[src/rtl/laser_pkg.sv]
// Shared state encoding and shooter identifiers for the laser fire scheduler.
package laser_pkg;

  typedef enum logic [1:0] {
    SCH_IDLE,
    SCH_RUN,
    SCH_GAMEOVER
  } sch_state_t;

  localparam int SHOOTER_COWBOY = 0;
  localparam int SHOOTER_ALIEN  = 1;

endpackage

[src/rtl/laser_fire_scheduler_free_slot_finder.sv]
// Combinational priority encoder: reports the lowest-index slot whose busy bit is clear.
module free_slot_finder
  import laser_pkg::*;
#(
  parameter int NUM_SLOTS = 4,
  parameter int SLOT_W    = 2
) (
  input  logic [NUM_SLOTS-1:0] busy,
  output logic                 found,
  output logic [SLOT_W-1:0]    index
);

  // Scan from the top down so the lowest free index is the last one written.
  always_comb begin
    found = 1'b0;
    index = '0;
    for (int i = NUM_SLOTS - 1; i >= 0; i--) begin
      if (!busy[i]) begin
        found = 1'b1;
        index = SLOT_W'(i);
      end
    end
  end

endmodule

[src/rtl/laser_fire_scheduler.sv]
// Laser fire scheduler: latches per-shooter fire requests, applies frame cooldowns,
// arbitrates contested frames round-robin and spawns lasers into free sprite slots.
module laser_fire_scheduler
  import laser_pkg::*;
#(
  parameter int NUM_SLOTS       = 4,
  parameter int COOLDOWN_FRAMES = 20,
  parameter int SLOT_W          = (NUM_SLOTS > 1) ? $clog2(NUM_SLOTS) : 1
) (
  input  logic                 Clk,
  input  logic                 Reset_n,
  input  logic                 frame_clk,
  input  logic                 start,
  input  logic                 GG,
  input  logic [1:0]           fire_req,
  input  logic [NUM_SLOTS-1:0] slot_done,
  output logic                 spawn_valid,
  output logic [SLOT_W-1:0]    spawn_slot,
  output logic                 spawn_owner,
  output logic [NUM_SLOTS-1:0] slot_busy,
  output logic [1:0]           cooldown_active,
  output logic                 clear_all
);

  localparam int              CD_W    = $clog2(COOLDOWN_FRAMES + 1);
  localparam logic [CD_W-1:0] CD_LOAD = CD_W'(COOLDOWN_FRAMES);

  sch_state_t state_q, state_d;
  logic                      frame_q, frame_d;
  logic [1:0]                fire_q, fire_d;
  logic [1:0]                pending_q, pending_d;
  logic [1:0][CD_W-1:0]      cd_q, cd_d;
  logic                      rr_q, rr_d;
  logic [NUM_SLOTS-1:0]      busy_q, busy_d;
  logic                      spawn_valid_q, spawn_valid_d;
  logic [SLOT_W-1:0]         spawn_slot_q, spawn_slot_d;
  logic                      spawn_owner_q, spawn_owner_d;
  logic                      clear_all_q, clear_all_d;

  logic                      tick;
  logic [1:0]                fire_rise;
  logic [1:0]                eligible;
  logic                      slot_found;
  logic [SLOT_W-1:0]         free_idx;
  logic                      grant;
  logic                      grant_owner;

  free_slot_finder #(
    .NUM_SLOTS (NUM_SLOTS),
    .SLOT_W    (SLOT_W)
  ) u_free_slot_finder (
    .busy  (busy_q),
    .found (slot_found),
    .index (free_idx)
  );

  // Grants look only at registered busy/pending/cooldown, so a same-cycle
  // slot_done, key press or decrement cannot influence this tick's choice.
  always_comb begin
    tick      = frame_clk & ~frame_q;
    fire_rise = fire_req & ~fire_q;
    for (int i = 0; i < 2; i++) begin
      eligible[i] = pending_q[i] & (cd_q[i] == '0);
    end
    grant       = tick & (|eligible) & slot_found;
    grant_owner = (eligible == 2'b11) ? rr_q : eligible[1];

    state_d       = state_q;
    frame_d       = frame_clk;
    fire_d        = fire_req;
    pending_d     = pending_q;
    cd_d          = cd_q;
    rr_d          = rr_q;
    busy_d        = busy_q;
    spawn_valid_d = 1'b0;
    spawn_slot_d  = '0;
    spawn_owner_d = 1'b0;
    clear_all_d   = 1'b0;

    case (state_q)
      SCH_IDLE: begin
        if (start) state_d = SCH_RUN;
      end
      SCH_RUN: begin
        if (GG) begin
          state_d     = SCH_GAMEOVER;
          clear_all_d = 1'b1;
          busy_d      = '0;
          pending_d   = '0;
          cd_d        = '0;
        end else begin
          busy_d = busy_q & ~slot_done;
          if (tick) begin
            for (int i = 0; i < 2; i++) begin
              if (cd_q[i] != '0) cd_d[i] = cd_q[i] - CD_W'(1);
            end
          end
          if (grant) begin
            spawn_valid_d          = 1'b1;
            spawn_slot_d           = free_idx;
            spawn_owner_d          = grant_owner;
            busy_d[free_idx]       = 1'b1;
            pending_d[grant_owner] = 1'b0;
            cd_d[grant_owner]      = CD_LOAD;
            if (eligible == 2'b11) rr_d = ~rr_q;
          end
          // A fresh press landing on the grant cycle stays latched for later.
          pending_d = pending_d | fire_rise;
        end
      end
      SCH_GAMEOVER: begin
        state_d = SCH_GAMEOVER;
      end
      default: begin
        state_d = SCH_IDLE;
      end
    endcase
  end

  always_ff @(posedge Clk) begin
    if (!Reset_n) begin
      state_q       <= SCH_IDLE;
      frame_q       <= 1'b0;
      fire_q        <= '0;
      pending_q     <= '0;
      cd_q          <= '0;
      rr_q          <= 1'b0;
      busy_q        <= '0;
      spawn_valid_q <= 1'b0;
      spawn_slot_q  <= '0;
      spawn_owner_q <= 1'b0;
      clear_all_q   <= 1'b0;
    end else begin
      state_q       <= state_d;
      frame_q       <= frame_d;
      fire_q        <= fire_d;
      pending_q     <= pending_d;
      cd_q          <= cd_d;
      rr_q          <= rr_d;
      busy_q        <= busy_d;
      spawn_valid_q <= spawn_valid_d;
      spawn_slot_q  <= spawn_slot_d;
      spawn_owner_q <= spawn_owner_d;
      clear_all_q   <= clear_all_d;
    end
  end

  assign spawn_valid                     = spawn_valid_q;
  assign spawn_slot                      = spawn_slot_q;
  assign spawn_owner                     = spawn_owner_q;
  assign slot_busy                       = busy_q;
  assign clear_all                       = clear_all_q;
  assign cooldown_active[SHOOTER_COWBOY] = (cd_q[SHOOTER_COWBOY] != '0);
  assign cooldown_active[SHOOTER_ALIEN]  = (cd_q[SHOOTER_ALIEN] != '0);

endmodule

[config.mk]
export PLATFORM = asap7
export DESIGN_NAME = laser_fire_scheduler
export DESIGN_NICKNAME = d
export VERILOG_FILES = /design/src/rtl/laser_pkg.sv /design/src/rtl/laser_fire_scheduler_free_slot_finder.sv /design/src/rtl/laser_fire_scheduler.sv
export SDC_FILE = /design/constraint.sdc
export NUM_CORES = 1
export LEC_CHECK = 0
export ABC_AREA = 0
export BUFFER_PORTS_ARGS = -buffer_cell BUFx2_ASAP7_75t_R
export CAP_MARGIN = 5
export CELL_PAD_IN_SITES_DETAIL_PLACEMENT = 0
export CELL_PAD_IN_SITES_GLOBAL_PLACEMENT = 1
export CORE_ASPECT_RATIO = 0.7
export CORE_MARGIN = 1.2
export CORE_UTILIZATION = 46
export CORNER = TC
export CTS_BUF_LIST = BUFx4_ASAP7_75t_R BUFx8_ASAP7_75t_R
export DETAILED_ROUTE_END_ITERATION = 16
export PLACE_DENSITY = 0.88
export SLEW_MARGIN = 40
export SYNTH_ARGS = -nofsm -noshare
export SYNTH_HDL_FRONTEND = slang
export SYNTH_HIERARCHICAL = 1
export SYNTH_MINIMUM_KEEP_SIZE = 0
export SYNTH_SLANG_ARGS = --single-unit
[constraint.sdc]
# times in ps, capacitances in fF
create_clock -name Clk -period 240 [get_ports Clk]
set_input_delay 24 -clock Clk [delete_from_list [all_inputs] [get_ports Clk]]
set_output_delay 24 -clock Clk [all_outputs]
set_load 2 [all_outputs]
Word level (Yosys, flattened, before mapping)
Index checks and enable logic that the tools add are counted.

operators by class
  order comparisons = 4
  $add $sub $neg = 2
  mux-type cells = 33
  div/mod/pow operators = 0
  multipliers = 0
  reductions and logical operators = 13
  equality and inequality tests = 5
  bitwise operators = 22
  shift operators = 0

operators with widths
  cell                                                                 number
  10-bit two-way mux                                                   5
  2-bit two-way mux                                                    10
  5-bit two-way mux                                                    3
  5-bit zero test                                                      2
  5-bit nonzero test                                                   2
  5-bit by 1-bit subtractor with 5-bit output (second input constant)  2
  1-bit two-way mux                                                    9
  4-bit two-way mux                                                    2
  4-bit bitwise OR                                                     2
  6-bit AND                                                            1
  1-bit NOT                                                            6
  6-bit NOT                                                            1
  2-bit case mux with 3 select lines                                   1
  1-bit AND                                                            5
  5-bit demux with 1-bit select                                        1
  2-bit AND                                                            2
  4-bit AND                                                            1
  2-bit == test (second input constant)                                2
  2-bit inequality test (second input constant)                        2
  2-bit NOT                                                            2
  4-bit NOT                                                            1
  2-bit AND reduction                                                  2
  4-bit AND reduction                                                  1
  4-bit OR reduction                                                   1
  other kinds (12)                                                     13

word-level totals
  memories = 0
  logic and storage cells = 91
  memory bits (read-only) = 0
  latch bits = 0
  bits in writable memories = 0
  register bits after elaboration = 27

Logic depth before layout (Yosys ltp)
Gate-level depths: netlist of the first run.

  word-level depth = 15
  mapped depth = 7

Modules after synthesis
Netlist of the first run, hierarchy kept.

by module, submodules not included
  module                sequential area each (um^2)  cells each  times used  area each (um^2)
  laser_fire_scheduler  7.873                        156         1           20.281
  free_slot_finder      0.000                        7           1           0.569

Worst setup path before layout of the first run
No wires, ideal clock.

  path type = register to register
  start = reg busy_q[1], in the netlist slot_busy[1]
  end = reg cd_q[2] (netlist bit)
  data arrival time = 214.8 ps
  buffers on the path = 0
  library setup time = 18.5 ps
  setup slack = 6.7 ps
  stages on the path, launching flop included = 8
  required time = 221.5 ps
  cells stage by stage = DFFHQNx1 INVx1 AND4x1 INVx2 AND3x1 AND3x1 OA21x2 AO22x2

between the ends
  cells in the longest elaborated chain, start to end = 5

RTL lines
  item                             RTL line                                     text
  start, declared                  laser_fire_scheduler.sv:34                   logic [NUM_SLOTS-1:0] busy_q, busy_d;
  start signal, assigned           laser_fire_scheduler.sv:140                  busy_q <= busy_d;
  1-bit two-way mux (2 in series)  laser_fire_scheduler_free_slot_finder.sv:18  if (!busy[i]) begin
  named net slot_found             laser_fire_scheduler.sv:43                   logic slot_found;
  1-bit AND                        laser_fire_scheduler.sv:65                   grant = tick & (|eligible) & slot_found;
  10-bit two-way mux               laser_fire_scheduler.sv:98                   if (grant) begin
  10-bit two-way mux               laser_fire_scheduler.sv:85                   if (GG) begin
  end signal, assigned             laser_fire_scheduler.sv:126                  cd_q <= '0;
  end signal, assigned             laser_fire_scheduler.sv:138                  cd_q <= cd_d;
  end, declared                    laser_fire_scheduler.sv:32                   logic [1:0][CD_W-1:0] cd_q, cd_d;

The timed path passes the listed nets, and every way through them passes these cells.
A chain may end at the register's enable or synchronous reset.

Worst setup path after layout of the first run
  start = reg state_q[1]
  end = reg cd_q[8] (netlist bit)

between the ends
  cells in the longest elaborated chain, start to end = 1

RTL lines
  item                                      RTL line                     text
  start, declared                           laser_fire_scheduler.sv:28   sch_state_t state_q, state_d;
  start signal, assigned                    laser_fire_scheduler.sv:134  state_q <= state_d;
  2-bit by 1-bit == test with 1-bit output  laser_fire_scheduler.sv:80   case (state_q)

Every way passes these cells.

==> flow_summary.json, run 1 <==
{
  "fillCellCount": 226,
  "cp-end-kind": "flop",
  "cp_data_required_time_ps": 284,
  "ys_async_sr_fraction": 0,
  "drt_pass1_iterations": 4,
  "clock_sinks": 27,
  "p_per_area_nw_per_um2": 9420,
  "top_usage_layer": "M2",
  "hold_path.class": "in2reg",
  "crit_top_cell": "OR4x1",
  "wirelength_um": 443,
  "ant_nets": 0,
  "gr-usage-m3": 0.122,
  "synth.net_count": 174,
  "drv_slew": 0,
  "h-tree-depth": 1,
  "regArea_sq_um": 7.87,
  "std_cell_rows": 20,
  "relSlewSlack": 0.785,
  "clk_pin_slew_worst_paths_ps": 27,
  "wire_per_inst_um": 1.79,
  "numCtsBuffers": 3,
  "core-area_sq_um": 43.2,
  "grt_pass1_vias": 1584,
  "drive_gt1_frac": 0.425,
  "fp.dieArea_sq_um": 83.9,
  "ys_seq_elements": 27,
  "crit_fanout": 7,
  "dp.cells": 234,
  "yosysWarnings": 33,
  "ctsResizeCount": 0,
  "use_m4": 0.0252,
  "hold_viol_final": 0,
  "cpPeakStageDelay_ps": 76,
  "synth_seq_area_share": 0.378,
  "drc": 0,
  "die_h_um": 8.03,
  "finalNonFillerCells": 247,
  "synthFlopType": "DFFHQNx1",
  "setup_viol": 0,
  "vias": 1671,
  "arrival_ps": 277,
  "yosysTopAreaCell": "DFFHQNx1",
  "cap_viol_max_count": 0,
  "fp.dieW_um": 10.4,
  "start_util": 0.483,
  "slowest_stage": "DFFHQNx1",
  "diodes": 0,
  "path_class": "reg2reg",
  "run_status": "complete, no violations",
  "gp_congestion": 0.560,
  "final_cell_mix": "BUFx2, INVx1, DFFHQNx1",
  "hold_path_startpoint": "Reset_n",
  "worst_pin_slew_ps": 68.8,
  "clockBufferDepth": 2,
  "crit_start": "state_q[1]",
  "port_buffers": 21,
  "post-route-period-util": 0.968,
  "groute.layer.m2.usage": 0.155,
  "fin_crit_ps": 232,
  "grt_pass1_wl_um": 721,
  "ir_worst_vdd_uv": 4130,
  "nNetsFinal": 219,
  "synth_cell_type_count": 31,
  "drt-initial-drc-count": 66,
  "synth_top_area_share": 0.378,
  "start_kind": "flop",
  "cts.root.buffer_cell": "BUFx4",
  "synthesis.area_sq_um": 20.8,
  "leakage_nw": 24.5,
  "cts_tree": "built",
  "postLayoutCoreUtil": 0.591,
  "multi_input_area_sq_um": 11.1,
  "syn_avg_cell_area_sq_um": 0.128,
  "vias_per_cell": 6.77,
  "synth_area_leaders": "DFFHQNx1, AND3x1, INVx1, AND5x2, OA211x2",
  "grt_start_max_net_pins": 16,
  "timing.rr.start": "state_q[1]",
  "ioPinCount": 22,
  "worstPathCellList": "INVx1, OR4x1, OR4x1, OAI21x1",
  "grt_usage": 0.0644,
  "syn_to_final_growth_pct": 22.2,
  "grt_remaining_overflow": 0,
  "final_common_cell": "BUFx2",
  "post-dp-hpwl_um": 344,
  "synth_cells": 163,
  "max_freq_ghz": 4.30,
  "clock_latency_ps": 55,
  "skew_ps": 3.81
}
[worst max-delay path: cells and delay by family, from the launching register on]
family / cells / cell delay (ps)
buffers and inverters: 1 / 26
AO/OA/AOI/OAI: 1 / 10
AND/OR/NAND/NOR: 2 / 109
flip-flops: 1 / 76
[through the flow]
step / hold WS (ps) / power (mW) / worst slack (ps) / area, sq um / setup TNS, ps
after global placement: 48.3 / 0.179 / 10.4 / 24.4 / 0
after global routing: 0.819 / 0.246 / -0.0736 / 25.5 / -0.0736
after floorplan: 31.2 / 0.169 / 6.66 / 20.8 / 0
after CTS: 0.225 / 0.240 / 4.14 / 25.2 / 0
final: 0.973 / 0.240 / 7.57 / 25.5 / 0
after detailed placement: 49.0 / 0.180 / 8.48 / 24.4 / 0
[area by class of cell]
class | count | area share
sequential | 27 | 0.309
clock buffer | 3 | 0.0120
clock inverter | 1 | 0.00229
inverter | 31 | 0.0555
multi-input combinational | 100 | 0.437
timing repair buffer | 45 | 0.138
tap | 40 | 0.0458
[where the power goes]
| part | switching, mW | internal (mW) |
|---|---|---|
| combinational | 0.0216 | 0.0179 |
| sequential | 0.00205 | 0.135 |
| clock | 0.0398 | 0.0240 |
| total | 0.0634 | 0.177 |
[metal layers]
layer,routed length (um),part of all wire,up-vias
M1,-,-,666
M2,186,0.42,858
M3,195,0.44,129
M4,46,0.10,18
M5,14,0.032,0
M6,0,0,0
M7,0,0,-
[path summary, 6_finish.rpt]
| path | cells after the start | slack [ps] | end |
|---|---|---|---|
| worst max register to register | 4 | 8 | cd_q[8] |
| worst max-delay path | 4 | 8 | cd_q[8] |
| worst min-delay path | 3 | 1 | cd_q[9] |
| worst min register to register | 1 | 56 | pending_q[1] |
[cells in the mapped netlist, drive strengths merged (5+ instances only)]
library cell  instances
AND2                 11
AO21                  7
AND3                 15
OA211                 7
AO32                  5
INV                  31
AOI21                 6
AND5                  5
NAND2                 5
OA21                  7
OAI21                 6
OR4                   5
DFFHQN               27
NOR2                  6
BUF                   5
[sequential cells by signal, indices dropped and copies added, names as in the netlist, 2 cells and up]
| register | count |
|---|---|
| spawn_slot | 2 |
| pending_q | 2 |
| slot_busy | 4 |
| state_q | 2 |
| fire_q | 2 |
| cd_q | 10 |
[cell families after synthesis]
kind of cell | share of synthesized area
and+or+nand+nor | 0.302
AOI/OAI and AO/OA | 0.232
buffers and inverters | 0.0881
DFF | 0.378
[repair_timing]
action	in CTS	in global routing
endpoints found under the setup margin	0	1
setup buffers	0	2
endpoints found under the hold margin	6	1
hold buffers	6	1
Note: power is estimated with default switching activity, not from simulation.
==> run 2, diff against run 1 <==
Settings changed: CORE_MARGIN 1.2 to 2, HOLD_SLACK_MARGIN set to 10.0.
==> flow_summary.json, run 2 (synthesis gave the netlist of run 1 again) <==
{
  "postPlaceCellArea_sq_um": 24.4,
  "grt_pass1_wl_um": 730,
  "seq_power_share": 0.557,
  "clkPwrFrac": 0.276,
  "final_cell_mix": "BUFx2, INVx1, DFFHQNx1",
  "post-route-period-util": 0.971,
  "gp_congestion": 0.552,
  "rsz0062_at_grt": "no",
  "hold_viol_final": 0,
  "std_cell_rows": 20,
  "clock_sinks": 27,
  "h-tree-depth": 1,
  "die_h_um": 9.63,
  "ioPinCount": 22,
  "clockBufferDepth": 2,
  "switchingPower_mw": 0.0665,
  "largest_register_ffs": 10,
  "p_int_mw": 0.179,
  "syn_to_final_growth_pct": 24.3,
  "arrival_ps": 209,
  "start_util": 0.483,
  "p_per_area_nw_per_um2": 9470,
  "final_cell_area_sq_um": 25.9,
  "fp.dieW_um": 12.0,
  "setup_viol": 0,
  "drive_gt1_frac": 0.439,
  "worst_pin_slew_ps": 69.8,
  "swShare": 0.271,
  "leakage_nw": 24.9,
  "diodes": 0,
  "vias": 1691,
  "post-dp-hpwl_um": 353,
  "path_class": "reg2out",
  "nNetsFinal": 224,
  "cts_tree": "built",
  "core-area_sq_um": 43.2,
  "totalNegativeSetupSlack_ps": 0,
  "crit_start": "cd_q[6]",
  "wl_m3_um": 199,
  "cap_viol_max_count": 0,
  "ir_worst_vdd_uv": 3430,
  "cts.root.buffer_cell": "BUFx4",
  "combPwrFrac": 0.166,
  "grt_remaining_overflow": 0,
  "fin_crit_ps": 233,
  "wl_m4_um": 55,
  "numCtsBuffers": 3,
  "drt_pass1_iterations": 4,
  "timing.rr.start": "slot_busy[1]",
  "relSlewSlack": 0.782,
  "grt_pass1_vias": 1529,
  "fp.dieArea_sq_um": 116,
  "highest_layer": "M5",
  "run_status": "complete, no violations",
  "cp_data_required_time_ps": 216,
  "clock_latency_ps": 56,
  "cp-end-kind": "primary output",
  "port_buffers": 21,
  "max_freq_ghz": 4.29,
  "start_kind": "flop",
  "grt_start_max_net_pins": 17,
  "clk_pin_slew_worst_paths_ps": 30,
  "ant_nets": 0,
  "wirelength_m2_um": 180,
  "grt_usage": 0.0483,
  "hold_path_startpoint": "start",
  "final_common_cell": "BUFx2",
  "regMostFlops": "cd_q",
  "wire_per_inst_um": 1.81,
  "drc": 0,
  "vias_per_cell": 6.71,
  "drv_slew": 0,
  "skew_ps": 3.78,
  "drt-initial-drc-count": 82,
  "postLayoutCoreUtil": 0.600,
  "hold_path.class": "in2reg",
  "wirelength_um": 455,
  "crit_fanout": 5
}
-- run 2: what timing repair did --
item / 4_1_cts / 5_1_grt
hold buffers: 14 / 0
setup buffers: 0 / 1
resized for setup: 0 / 0
endpoints found under the hold margin: 12 / 0
setup endpoints to repair: 0 / 1
-- run 2: final timing paths --
kind,end,slack (ps),cells after the start
min,state_q[0],15,4
min reg2reg,pending_q[1],57,1
max,cooldown_active[1],7,3
max reg2reg,cd_q[2],10,7
-- run 2: worst max-delay path: stages, from the launching register on --
cell,delay (ps)
DFFHQNx1,65
AND5x2,50
INVx1,15
BUFx2,24
-- run 2: power groups by stage --
stage,registers [mW],clock network [mW],logic (mW)
2_1_floorplan,0.143,0,0.0269
3_3_place_gp,0.143,0,0.0364
3_5_place_dp,0.143,0,0.0366
4_1_cts,0.137,0.0682,0.0405
5_1_grt,0.137,0.0709,0.0427
6_report,0.137,0.0678,0.0408
-- run 2: area by class of cell --
cell class / instances / area [sq um]
fill: 237 / 17.2
multi-input combinational: 100 / 11.1
sequential: 27 / 7.87
timing repair buffer: 50 / 3.92
inverter: 31 / 1.41
tap: 40 / 1.17
clock buffer: 3 / 0.306
clock inverter: 1 / 0.0875
-- run 2: per-stage QoR --
step,power (mW),hold slack [ps],instances,setup slack (ps)
2_1_floorplan,0.169,31.2,163,6.66
3_3_place_gp,0.179,48.2,233,13.8
3_5_place_dp,0.179,48.2,233,11.1
4_1_cts,0.245,15.6,251,3.28
5_1_grt,0.250,15.5,252,2.23
6_report,0.245,14.7,252,7.01
-- run 2: per-layer routing --
layer / track usage / vias up
M1: - / 676
M2: 0.114 / 868
M3: 0.0905 / 123
M4: 0.0205 / 24
M5: 0.00884 / 0
M6: 0 / 0
M7: 0 / -
==> run 3, diff against run 2 <==
Settings changed: RECOVER_POWER set to 25.
==> flow_summary.json, run 3 (synthesis gave the netlist of run 1 again) <==
{
  "grt_remaining_overflow": 0,
  "post-dp-hpwl_um": 353,
  "largest_register_ffs": 10,
  "ctsResizeCount": 0,
  "clk_pin_slew_worst_paths_ps": 30,
  "post-route-period-util": 0.971,
  "worst_pin_slew_ps": 69.8,
  "rsz0062_at_grt": "no",
  "finalNonFillerCells": 252,
  "nNetsFinal": 224,
  "clock_latency_ps": 56,
  "setup_viol": 0,
  "hold_viol_final": 0,
  "start_kind": "flop",
  "final_cell_mix": "BUFx2, INVx1, DFFHQNx1",
  "clock_sinks": 27,
  "totalNegativeSetupSlack_ps": 0,
  "p_per_area_nw_per_um2": 9470,
  "relSlewSlack": 0.782,
  "wirelength_um": 455,
  "regArea_sq_um": 7.87,
  "fp.dieW_um": 12.0,
  "multi_input_area_sq_um": 11.1,
  "drv_slew": 0,
  "crit_fanout": 5,
  "postPlaceCellArea_sq_um": 24.4,
  "path_class": "reg2out",
  "drc": 0,
  "start_util": 0.483,
  "ioPinCount": 22,
  "clockBufferDepth": 2,
  "seq_power_share": 0.557,
  "port_buffers": 21,
  "cap_viol_max_count": 0,
  "drt-initial-drc-count": 82,
  "die_h_um": 9.63,
  "skew_ps": 3.78,
  "gp_congestion": 0.552,
  "syn_to_final_growth_pct": 24.2,
  "cp_data_required_time_ps": 216,
  "cts.root.buffer_cell": "BUFx4",
  "grt_pass1_vias": 1529,
  "dp.cells": 233,
  "cts_tree": "built",
  "p_int_mw": 0.179,
  "std_cell_rows": 20,
  "ir_worst_vdd_uv": 3430,
  "final_common_cell": "BUFx2",
  "fin_crit_ps": 233,
  "hold_path.class": "in2reg",
  "max_freq_ghz": 4.29,
  "regMostFlops": "cd_q",
  "ant_nets": 0,
  "cp-end-kind": "primary output",
  "h-tree-depth": 1,
  "numCtsBuffers": 3,
  "vias_per_cell": 6.71,
  "grt_usage": 0.0483,
  "fp.dieArea_sq_um": 116,
  "clkPwrFrac": 0.276,
  "vias": 1691,
  "swShare": 0.271,
  "final_cell_area_sq_um": 25.9,
  "drive_gt1_frac": 0.439,
  "grt_pass1_wl_um": 730,
  "combPwrFrac": 0.166,
  "core-area_sq_um": 43.2,
  "run_status": "complete, no violations",
  "grt_start_max_net_pins": 17,
  "arrival_ps": 209,
  "fillCellCount": 238,
  "drt_pass1_iterations": 4,
  "switchingPower_mw": 0.0665,
  "diodes": 0,
  "leakage_nw": 24.9,
  "wire_per_inst_um": 1.81
}
==> run 3: layer usage <==
| layer | global-route usage | part of all wire | wire length, um | up-vias |
|---|---|---|---|---|
| M7 | 0 | 0 | 0 | - |
| M6 | 0 | 0 | 0 | 0 |
| M5 | 0.00884 | 0.042 | 19 | 0 |
| M4 | 0.0205 | 0.12 | 55 | 24 |
| M3 | 0.0905 | 0.44 | 199 | 123 |
| M2 | 0.114 | 0.40 | 180 | 868 |
| M1 | - | - | - | 676 |
==> run 3: final timing paths <==
| check | to | slack (ps) | cells after the start | from |
|---|---|---|---|---|
| worst max-delay path | cooldown_active[1] | 7 | 3 | cd_q[6] |
| worst min-delay path | state_q[0] | 15 | 4 | start |
| worst max register to register | cd_q[2] | 10 | 7 | slot_busy[1] |
| worst min register to register | pending_q[1] | 57 | 1 | fire_q[1] |
==> run 3: timing repair <==
| item | 4_1_cts | 5_1_grt |
|---|---|---|
| setup buffers | 0 | 1 |
| hold buffers | 14 | 0 |
| hold endpoints to repair | 12 | 0 |
| endpoints found under the setup margin | 0 | 1 |
==> run 3: cell type report <==
type                       instances  share of cell area
multi-input combinational        100               0.430
sequential                        27               0.304
timing repair buffer              50               0.151
inverter                          31              0.0546
tap                               40              0.0450
clock buffer                       3              0.0118
clock inverter                     1             0.00338
==> run 3: metrics by stage <==
stage	total power, mW	hold slack (ps)	utilization	setup slack [ps]
2_1_floorplan	0.169	31.2	-	6.66
4_1_cts	0.245	15.6	0.598	3.28
6_report	0.245	14.7	0.600	7.01
5_1_grt	0.250	15.5	0.600	2.23
3_5_place_dp	0.179	48.2	0.566	11.1
3_3_place_gp	0.179	48.2	0.566	13.8
==> run 3: power groups by stage <==
stage | registers, mW | logic (mW) | clock network, mW
global placement | 0.143 | 0.0364 | 0
global route | 0.137 | 0.0425 | 0.0709
CTS | 0.137 | 0.0405 | 0.0682
floorplan | 0.143 | 0.0269 | 0
finish | 0.137 | 0.0407 | 0.0678
detailed placement | 0.143 | 0.0366 | 0
==> run 3: critical path, stage by stage, from the launching register on <==
cell and delay (ps):
DFFHQNx1 65, AND5x2 50, INVx1 15, BUFx2 24
